===== src/rtl/muldiv_unit.sv =====
// Iterative multiply/divide unit with architectural HI/LO registers.
// Shift-add multiply and restoring divide, one bit per cycle, signs fixed up at the end.
module muldiv_unit #(
  parameter int width = 32
) (
  input  logic             Clk,
  input  logic             ResetN,
  input  logic             Start,
  input  logic [1:0]       Op,
  input  logic [width-1:0] OperandA,
  input  logic [width-1:0] OperandB,
  input  logic             HiWrite,
  input  logic             LoWrite,
  input  logic [width-1:0] MoveData,
  output logic             Busy,
  output logic             Done,
  output logic [width-1:0] Hi,
  output logic [width-1:0] Lo
);
  // state | meaning
  // IDLE  | waiting for Start; MTHI/MTLO accepted
  // RUN   | one multiply/divide iteration per cycle
  // FIX   | apply result signs, write Hi/Lo, pulse Done

  localparam int cntW = $clog2(width + 1);

  typedef enum logic [1:0] {IDLE, RUN, FIX} stateType;

  stateType               state, nextState;
  logic                   loadOp, finish;
  logic [cntW-1:0]        cnt;
  logic [2*width-1:0]     acc;
  logic [width-1:0]       opB;
  logic [width-1:0]       savedA;
  logic                   isDiv, negLo, negHi, divZero;

  logic                   signedOp, negA, negB;
  logic [width-1:0]       magA, magB;
  logic [width-1:0]       addend;
  logic [width:0]         mulSum, remShift, remDiff;
  logic [2*width-1:0]     mulNext, divNext, prodFix;
  logic [width-1:0]       quoFix, remFix, resHi, resLo;

  always_ff @(posedge Clk or negedge ResetN) begin
    if (!ResetN) state <= IDLE;
    else         state <= nextState;
  end

  always_comb begin
    nextState = state;
    loadOp    = 1'b0;
    finish    = 1'b0;
    case (state)
      IDLE: if (Start) begin
        nextState = RUN;
        loadOp    = 1'b1;
      end
      RUN:  if (cnt == cntW'(1)) nextState = FIX;
      FIX: begin
        nextState = IDLE;
        finish    = 1'b1;
      end
      default: nextState = IDLE;
    endcase
  end

  assign Busy = (state != IDLE);

  assign signedOp = ~Op[0];
  assign negA     = signedOp & OperandA[width-1];
  assign negB     = signedOp & OperandB[width-1];
  assign magA     = negA ? -OperandA : OperandA;
  assign magB     = negB ? -OperandB : OperandB;

  assign addend  = acc[0] ? opB : {width{1'b0}};
  assign mulSum  = {1'b0, acc[2*width-1:width]} + {1'b0, addend};
  assign mulNext = {mulSum, acc[width-1:1]};

  // Remainder stays below the divisor, so the borrow bit alone decides the trial subtract.
  assign remShift = acc[2*width-1:width-1];
  assign remDiff  = remShift - {1'b0, opB};
  assign divNext  = remDiff[width] ? {remShift[width-1:0], acc[width-2:0], 1'b0}
                                   : {remDiff[width-1:0], acc[width-2:0], 1'b1};

  always_comb begin
    prodFix = negLo ? -acc : acc;
    quoFix  = negLo ? -acc[width-1:0] : acc[width-1:0];
    remFix  = negHi ? -acc[2*width-1:width] : acc[2*width-1:width];
    resHi   = prodFix[2*width-1:width];
    resLo   = prodFix[width-1:0];
    if (isDiv) begin
      if (divZero) begin
        resHi = savedA;
        resLo = {width{1'b1}};
      end else begin
        resHi = remFix;
        resLo = quoFix;
      end
    end
  end

  always_ff @(posedge Clk or negedge ResetN) begin
    if (!ResetN) begin
      cnt     <= '0;
      acc     <= '0;
      opB     <= '0;
      savedA  <= '0;
      isDiv   <= 1'b0;
      negLo   <= 1'b0;
      negHi   <= 1'b0;
      divZero <= 1'b0;
      Done    <= 1'b0;
      Hi      <= '0;
      Lo      <= '0;
    end else begin
      Done <= finish;
      if (state == IDLE) begin
        if (HiWrite) Hi <= MoveData;
        if (LoWrite) Lo <= MoveData;
      end
      if (loadOp) begin
        cnt     <= cntW'(width);
        acc     <= {{width{1'b0}}, Op[1] ? magA : magB};
        opB     <= Op[1] ? magB : magA;
        savedA  <= OperandA;
        isDiv   <= Op[1];
        negLo   <= negA ^ negB;
        negHi   <= Op[1] & negA;
        divZero <= Op[1] & (OperandB == '0);
      end else if (state == RUN) begin
        acc <= isDiv ? divNext : mulNext;
        cnt <= cnt - cntW'(1);
      end
      if (finish) begin
        Hi <= resHi;
        Lo <= resLo;
      end
    end
  end
endmodule


===== config.mk =====
export PLATFORM = ihp-sg13g2
export DESIGN_NAME = muldiv_unit
export DESIGN_NICKNAME = d
export VERILOG_FILES = /design/src/rtl/muldiv_unit.sv
export SDC_FILE = /design/constraint.sdc
export NUM_CORES = 1
export LEC_CHECK = 0
export ABC_AREA = 1
export BUFFER_PORTS_ARGS = -buffer_cell sg13g2_buf_2
export CAP_MARGIN = 10
export CORE_MARGIN = 20
export CORE_UTILIZATION = 45
export DETAILED_ROUTE_END_ITERATION = 6
export GPL_ROUTABILITY_DRIVEN = 0
export GPL_TIMING_DRIVEN = 0
export HOLD_SLACK_MARGIN = 0.05
export PLACE_DENSITY = 0.68
export SETUP_SLACK_MARGIN = 0.3
export SLEW_MARGIN = 20
export SYNTH_ARGS = -nofsm -noshare
export SYNTH_HDL_FRONTEND = slang
export SYNTH_SLANG_ARGS = --single-unit

===== constraint.sdc =====
create_clock -name Clk -period 5.6 [get_ports Clk]
set_input_delay 1.4 -clock Clk [delete_from_list [all_inputs] [get_ports Clk]]
set_output_delay 1.4 -clock Clk [all_outputs]
set_load 0.02 [all_outputs]

; ---- Word-level counts from Yosys, hierarchy flattened
; Index checks and enable logic that the tools add are counted.
[totals]
input_bits = 103
output_inout_bits = 66
regBits = 205
[op_classes]
n_bitwise = 6
eq_ne = 5
mux = 30
n_addsub = 8
reduce_logical = 10
[ops]
columns = operator, count
row1 = $mux W32, 17
row2 = $mux W64, 5
row3 = $neg A32 Y32, 4
row4 = $neg A64 Y64, 1
row5 = $add A32 B32 Y33, 1
row6 = $sub A33 B32 Y33, 1
row7 = $logic_not A32 Y1, 1
row8 = $mux W6, 2
row9 = $reduce_bool A2 Y1, 5
row10 = $eq A6 B1 Y1 const B, 1
row11 = $reduce_and A2 Y1, 3
row12 = $sub A6 B1 Y6 const B, 1
row13 = $and A1 B1 Y1, 4
row14 = $mux W2, 2
row15 = $ne A2 B2 Y1 const B, 2
row16 = $pmux W2 S2, 1
row17 = $mux W1, 3
row18 = $eq A2 B1 Y1 const B, 1
row19 = $eq A2 B2 Y1 const B, 1
row20 = $logic_not A2 Y1, 1
row21 = $not A1 Y1, 1
row22 = $xor A1 B1 Y1, 1

; ---- Depth between registers and ports, before layout
; Gate-level depths: netlist (run 1).
[logic_depth]
ltp_word = 5
depth_mapped = 44

; ---- Worst setup path before layout (run 1)
; No wires, ideal clock.
[synth_path]
path_kind = input-to-reg
from = input OperandB[0]
to = register acc[31]
slack_ns = 1.162
stages = 39
t_arrival_ns = 4.311
path_cell_list = buf_4 or3_2 or2_2 buf_2 nor3_1 nand2_2 or2_2 or2_2 nor2_2 inv_4 nor3_1 nand2b_2 nor2_1 inv_1 nor2_1 inv_1 nor2_2 inv_1 (+3 left out) inv_1 nor2_2 inv_1 nor3_1 nand2b_2 nor2_1 inv_1 nor2_2 inv_4 nor3_1 nand2b_2 nor2_1 nand2_2 nor2_1 nor2_1 nor2_2 nand2_1 a22oi_1
[synth_via]
elab_chain_cells = 4
[synth_rtl]
columns = item, line_no
row1 = start: declaration, 11  ; input logic [width-1:0] OperandB,
row2 = $neg A32 Y32, 73  ; assign magB = negB ? -OperandB : OperandB;
row3 = $mux W32, 73
row4 = $mux W32, 123  ; acc <= {{width{1'b0}}, Op[1] ? magA : magB};
row5 = $mux W64, 121  ; if (loadOp) begin
row6 = end signal: assignment, 123
row7 = end signal: assignment, 131  ; acc <= isDiv ? divNext : mulNext;
row8 = end: declaration, 32  ; logic [2*width-1:0] acc;
; No other way between the ends.
; A chain may end at the register's enable or synchronous reset.

; ---- Final worst setup path (run 1)
[layout_path]
from = input OperandB[1]
to = register acc[31]
; Same word-level chain as after synthesis.

==> metrics.txt, run 1 <==
ANT cells=0; Top FF cell, synth=dfrbpq_1; gr usage total=0.141; Synth top cells by count=348 x nand2_1, 295 x o21ai_1, 220 x a21oi_1, 205 x dfrbpq_1, 202 x nand3_1; mapped cell area=30,500 um2; Final HPWL DP=84,300 um; Worst Path Required=5.76 ns; CTS Buf Count=31; Slowest Stage Delay on Critical Path=0.18 ns; Core Area=66,700 um2; Synth cell types=38; Synth Area per Inst=12.6 um2; critical path class=in -> reg; XOR/XNOR share of the synthesized area=0.0495; max-fanout violation count=0; die area=90,200 um2; num ports=169; compound-cell area share of the yosys netlist=0.213; Final period util=0.869; nature of the critical path endpoint=register; final setup violation count=0; Clk Latency, worst-skew pair=0.33 ns; #FFs+latches synth=205; Max Freq=205 MHz; CTS root buffer=buf_8; remaining antenna violation count=0; post_cts resized=0; drt wl/cell=35.8 um; post-CTS setup buffer count=0; TritonCTS clock tree=built; worst reg-to-reg setup slack=0.97 ns; Initial Util=0.457; hold worst-path end=Lo[18]$_DFFE_PN0P_; CP Launch Type=primary input; Simple-Gate Fraction of Synth Area=0.276; Clock Pin Slew Worst Setup and Hold Paths=0.03 ns; Hold WS=0.291 ns; layout cell share with drive strength beyond 1=0.148; max-cap viol count=0; worst min path class=reg -> reg; largest family of logic cells by synthesized area=simple AND/OR/NAND/NOR gates; Worst Max-Slew Pin Slew=0.393 ns; CTS max path bufs=3; dominant cells by area after synthesis=dfrbpq_1 33%, o21ai_1 8.8%, nand2_1 8.3%, a21oi_1 6.5%, nand3_1 6.0%; min-delay src=Lo[18]$_DFFE_PN0P_; Post-Route WL=99,700 um; Gate Count Post-Synth=2,413; post-route minimum period=4.87 ns; Area growth syn-to-layout=13.6%; drt drc=0; Crit Path Max Fanout=3; Seq/Total Area, Yosys=0.329; DRT Pass-1 Iters=5; Critical Path Most Common Cell=nor2_1; Yosys top cell area share=0.329; vias in the first global route=18,000; RSZ-0062 raised after global routing=false; Worst Reg-to-Reg Cells=38; outcome=finished clean; total design power=9.60 mW; Hold Vio Cnt, Final=0; global-route wire length before repair=142,000 um; PortBufs=165; 1st-iter DRT viols=1,804; slowest CP cell=or3_2; die height=300 um; Ys Warns=1; vias per inst=6.94; max-slew violations=0; leakage=2200 nW; # rows=68; Synth area leader=dfrbpq_1; Pwr Density=277 nW/um2; reg2reg start=acc[0]$_DFFE_PN0P_; Rel. slew slack=0.843; CTS Hold Bufs=0; tap cells=0; post-route setup TNS=0 ns; reg2reg end=Hi[9]$_DFFE_PN0P_; largest net degree at the start of global routing=9; grt total ovfl=0; Peak supply drop=12.5 mV; hold path cells=2; initial antenna violation count=0; multiplexer area fraction after synthesis=0.000595; CTS sink cnt=205; vias=19,300; Final #Nets=2,884; final setup skew=0.0266 ns; number of H-tree levels=2; cell with the most instances after synthesis=nand2_1; CP Data Arrival Time=5.03 ns; syn nets=2,516; Die W=300 um
-- routing by layer --
layer / routed length (um) / track usage
Metal5: 890 / 0.00180
Metal4: 13100 / 0.0327
Metal3: 41600 / 0.213
Metal2: 44100 / 0.333
-- cell usage in the layout, fill, tap and decap left out, drive strengths merged, types with 89 or more instances in the layout --
cell type	n
a21oi	233
a22oi	89
buf	559
dfrbpq	205
inv	252
nand2	366
nand3	202
nor2	185
o21ai	295
xnor2	89
-- sequential cells by signal (all words and copies together), names as in the netlist, 2 cells and up --
signal and flops:
opB 32, Lo 32, cnt 6, Hi 32, state 2, savedA 32, acc 64
-- how the worst max path moves through the flow --
stage                start  depth (start not counted)  slack [ns]                  end
6_report       OperandB[1]                         39        0.73  acc[31]$_DFFE_PN0P_
5_1_grt        OperandB[1]                         39        0.36  acc[31]$_DFFE_PN0P_
4_1_cts        OperandB[1]                         39        0.79  acc[31]$_DFFE_PN0P_
3_5_place_dp   OperandB[1]                         38        0.48  opB[30]$_DFFE_PN0P_
3_3_place_gp   OperandB[1]                         38        0.58  acc[30]$_DFFE_PN0P_
2_1_floorplan  OperandB[0]                         39        1.16  acc[31]$_DFFE_PN0P_
-- through the flow --
step	cells	area [um2]	util	setup slack, ns
CTS	2782	34600	0.519	0.795
global placement	2578	32000	0.479	0.581
detailed placement	2748	33200	0.498	0.483
floorplan	2413	30500	-	1.16
global route	2782	34600	0.519	0.359
finish	2782	34600	0.519	0.731
-- cell type report --
class | count | area [um2]
Inverter | 252 | 1600
Fill cell | 3960 | 32100
Buffer | 190 | 2410
Timing Repair Buffer | 335 | 2730
Sequential cell | 205 | 10000
Clock buffer | 34 | 1410
Multi-Input combinational cell | 1766 | 16400
-- kinds of logic after synthesis --
| kind of cell | Yosys count |
|---|---|
| compound gates | 667 |
| xor+xnor | 104 |
| buf+inv | 442 |
| flops | 205 |
| mux | 1 |
| simple gates | 994 |
-- worst max-delay path, delay by kind of cell --
family          cells  cell delay, ns
buf+inv            10            0.53
simple gates       28            2.98
compound gates      1            0.12
-- power by group --
part | switching, mW | internal [mW]
clock | 0.468 | 0.800
sequential | 0.295 | 2.98
combinational | 3.18 | 1.88
No activity file was read; power rests on OpenSTA's default activity.
==> inputs of run 2 (changes only) <==
- PLACE_DENSITY: 0.68 -> default
- PLACE_DENSITY_LB_ADDON: default -> 0.25
==> run 2 against run 1 <==
Via count decreased by 0.39%. Largest power group unchanged. Critical path depth unchanged. Clock skew decreased by 0.012 ns. Combinational power increased by 1%. Final cell count about the same. Critical path type unchanged.
==> metrics.txt, run 2 (synthesized netlist as in run 1, its figures left out) <==
outcome=finished clean; Worst Max-Slew Pin Slew=0.362 ns (-0.0318 ns); nature of the critical path endpoint=register; num ports=169 (unchanged); tap cells=0 (unchanged); max-fanout violation count=0 (unchanged); vias=19,200 (-0.39%); Final HPWL DP=84,300 um (about the same); Final #Nets=2,885 (+0.035%); vias per inst=6.91 (-0.42%); max-slew violations=0 (unchanged); Clock Pin Slew Worst Setup and Hold Paths=0.03 ns (about the same); CTS sink cnt=205 (unchanged); number of H-tree levels=2 (unchanged); Fill cells=4,008 (+1.2%); DRT Pass-1 Iters=5 (unchanged); layout cell share with drive strength beyond 1=0.148 (about the same); grt total ovfl=0 (unchanged); worst min path class=reg -> reg; CTS Hold Bufs=0 (unchanged); Biggest register=acc; Hold WS=0.296 ns (+0.00571 ns); slowest CP cell=or3_2; post-route minimum period=4.77 ns (-0.0939 ns); RSZ-0062 raised after global routing=false; final std cells w/o fill=2,783 (+0.036%); post-route cell area=34,600 um2 (about the same); Core Area=66,700 um2 (unchanged); critical path class=in -> reg; Rel. slew slack=0.856 (+0.0127); final setup violation count=0 (unchanged); initial antenna violation count=0 (unchanged); PortBufs=165 (unchanged); max reg flops=64 (unchanged); ANT cells=0 (unchanged); final setup skew=0.0146 ns (-0.0120 ns); Peak supply drop=10.9 mV (-13%); CTS Buf Count=31 (unchanged); Initial Util=0.457 (unchanged); most common cell after layout, fill and taps aside=nand2_1; die height=300 um (unchanged); leakage=2190 nW (-0.39%); remaining antenna violation count=0 (unchanged); total design power=9.63 mW (+0.29%); # rows=68 (unchanged); drt drc=0 (unchanged); Core Util, Final=0.519 (about the same); post-CTS setup buffer count=0 (unchanged); TritonCTS clock tree=built; CTS max path bufs=3 (unchanged); CP Data Arrival Time=4.92 ns (-0.11 ns); CP Launch Type=primary input; vias in the first global route=18,000 (+0.34%); max-cap viol count=0 (unchanged); Cells after DPL=2,749 (+0.036%); drt wl/cell=35.9 um (+0.18%); dpl ws=0.591 ns (+0.109 ns); Max Freq=209 MHz (+2.0%); Post-Route WL=99,900 um (+0.22%); Critical Path Most Common Cell=nor2_1; post_cts resized=0 (unchanged); CTS root buffer=buf_8; Cell Area, Placed=33,200 um2 (about the same); Worst Path Required=5.75 ns (about the same); Area growth syn-to-layout=13.6% (about the same); Clk Latency, worst-skew pair=0.32 ns (about the same); largest net degree at the start of global routing=9 (unchanged); Die W=300 um (unchanged); Crit Path Max Fanout=3 (unchanged); commonest non-fill, non-tap cells in the layout=348 x nand2_1, 295 x o21ai_1, 294 x buf_1; die area=90,200 um2 (unchanged); 1st-iter DRT viols=1,942 (+7.6%); Hold Vio Cnt, Final=0 (unchanged); gr usage total=0.142 (+0.000856); post-route setup slack=0.825 ns (+0.0939 ns); Final period util=0.853 (-0.0168); post-route setup TNS=0 ns (unchanged); global-route wire length before repair=143,000 um (+0.54%); Slowest Stage Delay on Critical Path=0.19 ns (about the same); Pwr Density=278 nW/um2 (+0.27%)
## run 2: cell count changes in the layout (fill, tap and decap cells not counted)
cell   before  now
buf_1     293  294
## run 2: path summary, 6_finish.rpt
kind	from	to	slack, ns	cells past startpoint
worst max register to register	acc[0]$_DFFE_PN0P_	Hi[17]$_DFFE_PN0P_	0.99	38
min in group asynchronous	ResetN	acc[17]$_DFFE_PN0P_	1.67	3
worst max-delay path	OperandB[1]	acc[31]$_DFFE_PN0P_	0.83	39
max in group asynchronous	ResetN	Lo[13]$_DFFE_PN0P_	3.07	6
worst min register to register	cnt[2]$_DFFE_PN0P_	cnt[2]$_DFFE_PN0P_	0.30	2
worst min-delay path	cnt[2]$_DFFE_PN0P_	cnt[2]$_DFFE_PN0P_	0.30	2
## run 2: power breakdown
group	internal [mW]	switching [mW]
Sequential	2.98	0.285
Combinational	1.88	3.23
Clock	0.800	0.456
Total	5.66	3.97
## run 2: worst max-delay path: cells and delay by family
family          cells  cell delay (ns)
buf+inv            10             0.52
simple gates       28             2.80
compound gates      1             0.18
## run 2: cell type report
| class | count | area, um2 | area share |
|---|---|---|---|
| plain buffers | 190 | 2410 | 0.0696 |
| repair buffers | 336 | 2740 | 0.0790 |
| multi-input cells | 1766 | 16400 | 0.475 |
| clock buffers | 34 | 1410 | 0.0407 |
| inverters | 252 | 1600 | 0.0461 |
| flip-flops and latches | 205 | 10000 | 0.290 |
## run 2: routing by layer
layer | vias up | wire length, um | GRT usage
Metal1 | 8968 | - | -
Metal2 | 8869 | 44500 | 0.337
Metal3 | 1334 | 42500 | 0.219
Metal4 | 56 | 12300 | 0.0268
Metal5 | - | 624 | 0.00122
==> inputs of run 3 (changes only) <==
- CELL_PAD_IN_SITES_DETAIL_PLACEMENT: default -> 1
- CELL_PAD_IN_SITES_GLOBAL_PLACEMENT: default -> 2
- CORE_UTILIZATION: 45 -> 38
==> run 3 against run 2 <==
Fmax fell by 3.1%. Sequential cell count did not move. Power rose by 3.0%. Clock-buffer cell count did not move. Global-route usage rose by 0.17 points. Critical path type unchanged. Critical endpoint is now opB[30]$_DFFE_PN0P_.
==> metrics.txt, run 3 (synthesized netlist as in run 1, its figures left out) <==
outcome=finished clean; initial antenna violation count=1 (+1); PortBufs=165 (unchanged); Worst Max-Slew Pin Slew=0.519 ns (+0.158 ns); ANT cells=0 (unchanged); Comb pwr share=0.531 (about the same); Final HPWL DP=99,800 um (+19%); gr usage total=0.144 (+0.00174); worst min path class=reg -> reg; total design power=9.92 mW (+3.0%); Internal Power=5.73 mW (+1.3%); Die W=323 um (+7.6%); Post-Route WL=117,000 um (+17%); final setup skew=0.00815 ns (-0.00640 ns); Rel. slew slack=0.793 (-0.0630); final std cells w/o fill=2,780 (-0.11%); reg2reg end=Hi[28]$_DFFE_PN0P_; CTS root buffer=buf_16; Worst Path Required=5.73 ns (-0.02 ns); CP Launch Type=primary input; vias per inst=6.88 (-0.37%); post-CTS setup buffer count=0 (unchanged); post-route setup TNS=0 ns (unchanged); switching power=4.18 mW (+5.5%); most common cell after layout, fill and taps aside=nand2_1; number of H-tree levels=2 (unchanged); Core Area=79,100 um2 (+18%); clock share of power=0.139 (+0.008); slowest CP cell=o21ai_1; max-fanout violation count=0 (unchanged); final setup violation count=0 (unchanged); Final #Nets=2,882 (-0.10%); sequential power share=0.330 (-0.009); post-route minimum period=4.93 ns (+0.153 ns); global-route wire length before repair=165,000 um (+15%); nature of the critical path endpoint=register; RSZ-0062 raised after global routing=false; Peak supply drop=8.66 mV (-21%); leakage=2700 nW (+23%); Pwr Density=286 nW/um2 (+2.7%); largest net degree at the start of global routing=9 (unchanged); Clk Latency, worst-skew pair=0.26 ns (-0.06 ns); grt total ovfl=0 (unchanged); remaining antenna violation count=0 (unchanged); die height=323 um (+7.6%); Initial Util=0.386 (-0.0713); post-route setup slack=0.672 ns (-0.153 ns); CP Data Arrival Time=5.06 ns (+0.14 ns); worst reg-to-reg setup slack=0.70 ns (-0.29 ns); Crit Path Max Fanout=3 (unchanged); TritonCTS clock tree=built; max-cap viol count=0 (unchanged); # rows=74 (+8.8%); Slowest Stage Delay on Critical Path=0.23 ns (+0.04 ns); dpl ws=0.554 ns (-0.0372 ns); crit-path leading delay family=simple AND/OR/NAND/NOR gates; num ports=169 (unchanged); Hold Vio Cnt, Final=0 (unchanged); critical path class=in -> reg; Max Freq=203 MHz (-3.1%); drt wl/cell=42.2 um (+17%); total stage count of the critical path=38 (-2.6%); reg2reg start=acc[0]$_DFFE_PN0P_; CTS max path bufs=3 (unchanged); CP bufs+invs=10 (unchanged); max reg flops=64 (unchanged); drt drc=0 (unchanged); Area growth syn-to-layout=13.9%; DRT Pass-1 Iters=5 (unchanged); Final period util=0.880 (+0.0273); crit path capture=opB[30]$_DFFE_PN0P_; Core Util, Final=0.439 (-0.0798); vias=19,100 (-0.48%); max-slew violations=0 (unchanged); Clock Pin Slew Worst Setup and Hold Paths=0.03 ns (about the same); commonest non-fill, non-tap cells in the layout=348 x nand2_1, 295 x o21ai_1, 290 x buf_1; tap cells=0 (unchanged); Critical path origin=OperandB[1]; Biggest register=acc; CTS Buf Count=31 (unchanged); vias in the first global route=19,200 (+6.4%); 1st-iter DRT viols=1,374 (-29%); layout cell share with drive strength beyond 1=0.149 (+0.000879); Switching Share=0.422 (+0.00987); Cells after DPL=2,746 (-0.11%); Worst Reg-to-Reg Cells=39 (+2.6%); CTS sink cnt=205 (unchanged); die area=105,000 um2 (+16%)
run 3: cell type report:
type	count	area (um2)
inverters	252	1600
flip-flops and latches	205	10000
repair buffers	333	2720
clock buffers	34	1520
plain buffers	190	2410
fillers	5920	44300
multi-input cells	1766	16400
run 3: how the worst min path moves through the flow:
stage | startpoint | to | slack, ns | cells past startpoint
2_1_floorplan | savedA[12]$_DFFE_PN0P_ | savedA[12]$_DFFE_PN0P_ | 0.27 | 2
3_3_place_gp | savedA[2]$_DFFE_PN0P_ | savedA[2]$_DFFE_PN0P_ | 0.28 | 2
3_5_place_dp | savedA[3]$_DFFE_PN0P_ | savedA[3]$_DFFE_PN0P_ | 0.28 | 2
4_1_cts | savedA[3]$_DFFE_PN0P_ | savedA[3]$_DFFE_PN0P_ | 0.29 | 2
5_1_grt | Lo[24]$_DFFE_PN0P_ | Lo[24]$_DFFE_PN0P_ | 0.31 | 2
6_report | savedA[2]$_DFFE_PN0P_ | savedA[2]$_DFFE_PN0P_ | 0.29 | 2
run 3: power by group through the flow:
stage	combinational (mW)	clock, mW	sequential [mW]
after floorplan	3.27	0	3.30
after global placement	4.82	0	3.28
after detailed placement	5.16	0	3.28
after CTS	5.19	1.37	3.27
after global routing	5.75	1.42	3.31
final	5.27	1.38	3.27
run 3: timing repair:
action | in CTS | in global routing
resized for setup | 0 | 2
endpoints found under the setup margin | 0 | 8
hold buffers | 0 | 0
run 3: stage by stage:
| step | hold WS [ns] | instance area, um2 |
|---|---|---|
| floorplan | 0.266 | 30500 |
| global placement | 0.276 | 32000 |
| detailed placement | 0.280 | 33200 |
| CTS | 0.288 | 34700 |
| global route | 0.308 | 34700 |
| finish | 0.292 | 34700 |
run 3: tightest hold or removal path, stage by stage, from the launching register on:
cell,delay (ns)
dfrbpq_1,0.18
nand2_1,0.04
o21ai_1,0.04
run 3: routing by layer:
layer	track usage	up-vias	share of wire	wire (um)
Metal5	0.0000660	-	0.0017	205
Metal3	0.242	732	0.46	54200
Metal1	-	8978	-	-
Metal2	0.335	9396	0.48	56200
Metal4	0.00868	29	0.056	6590
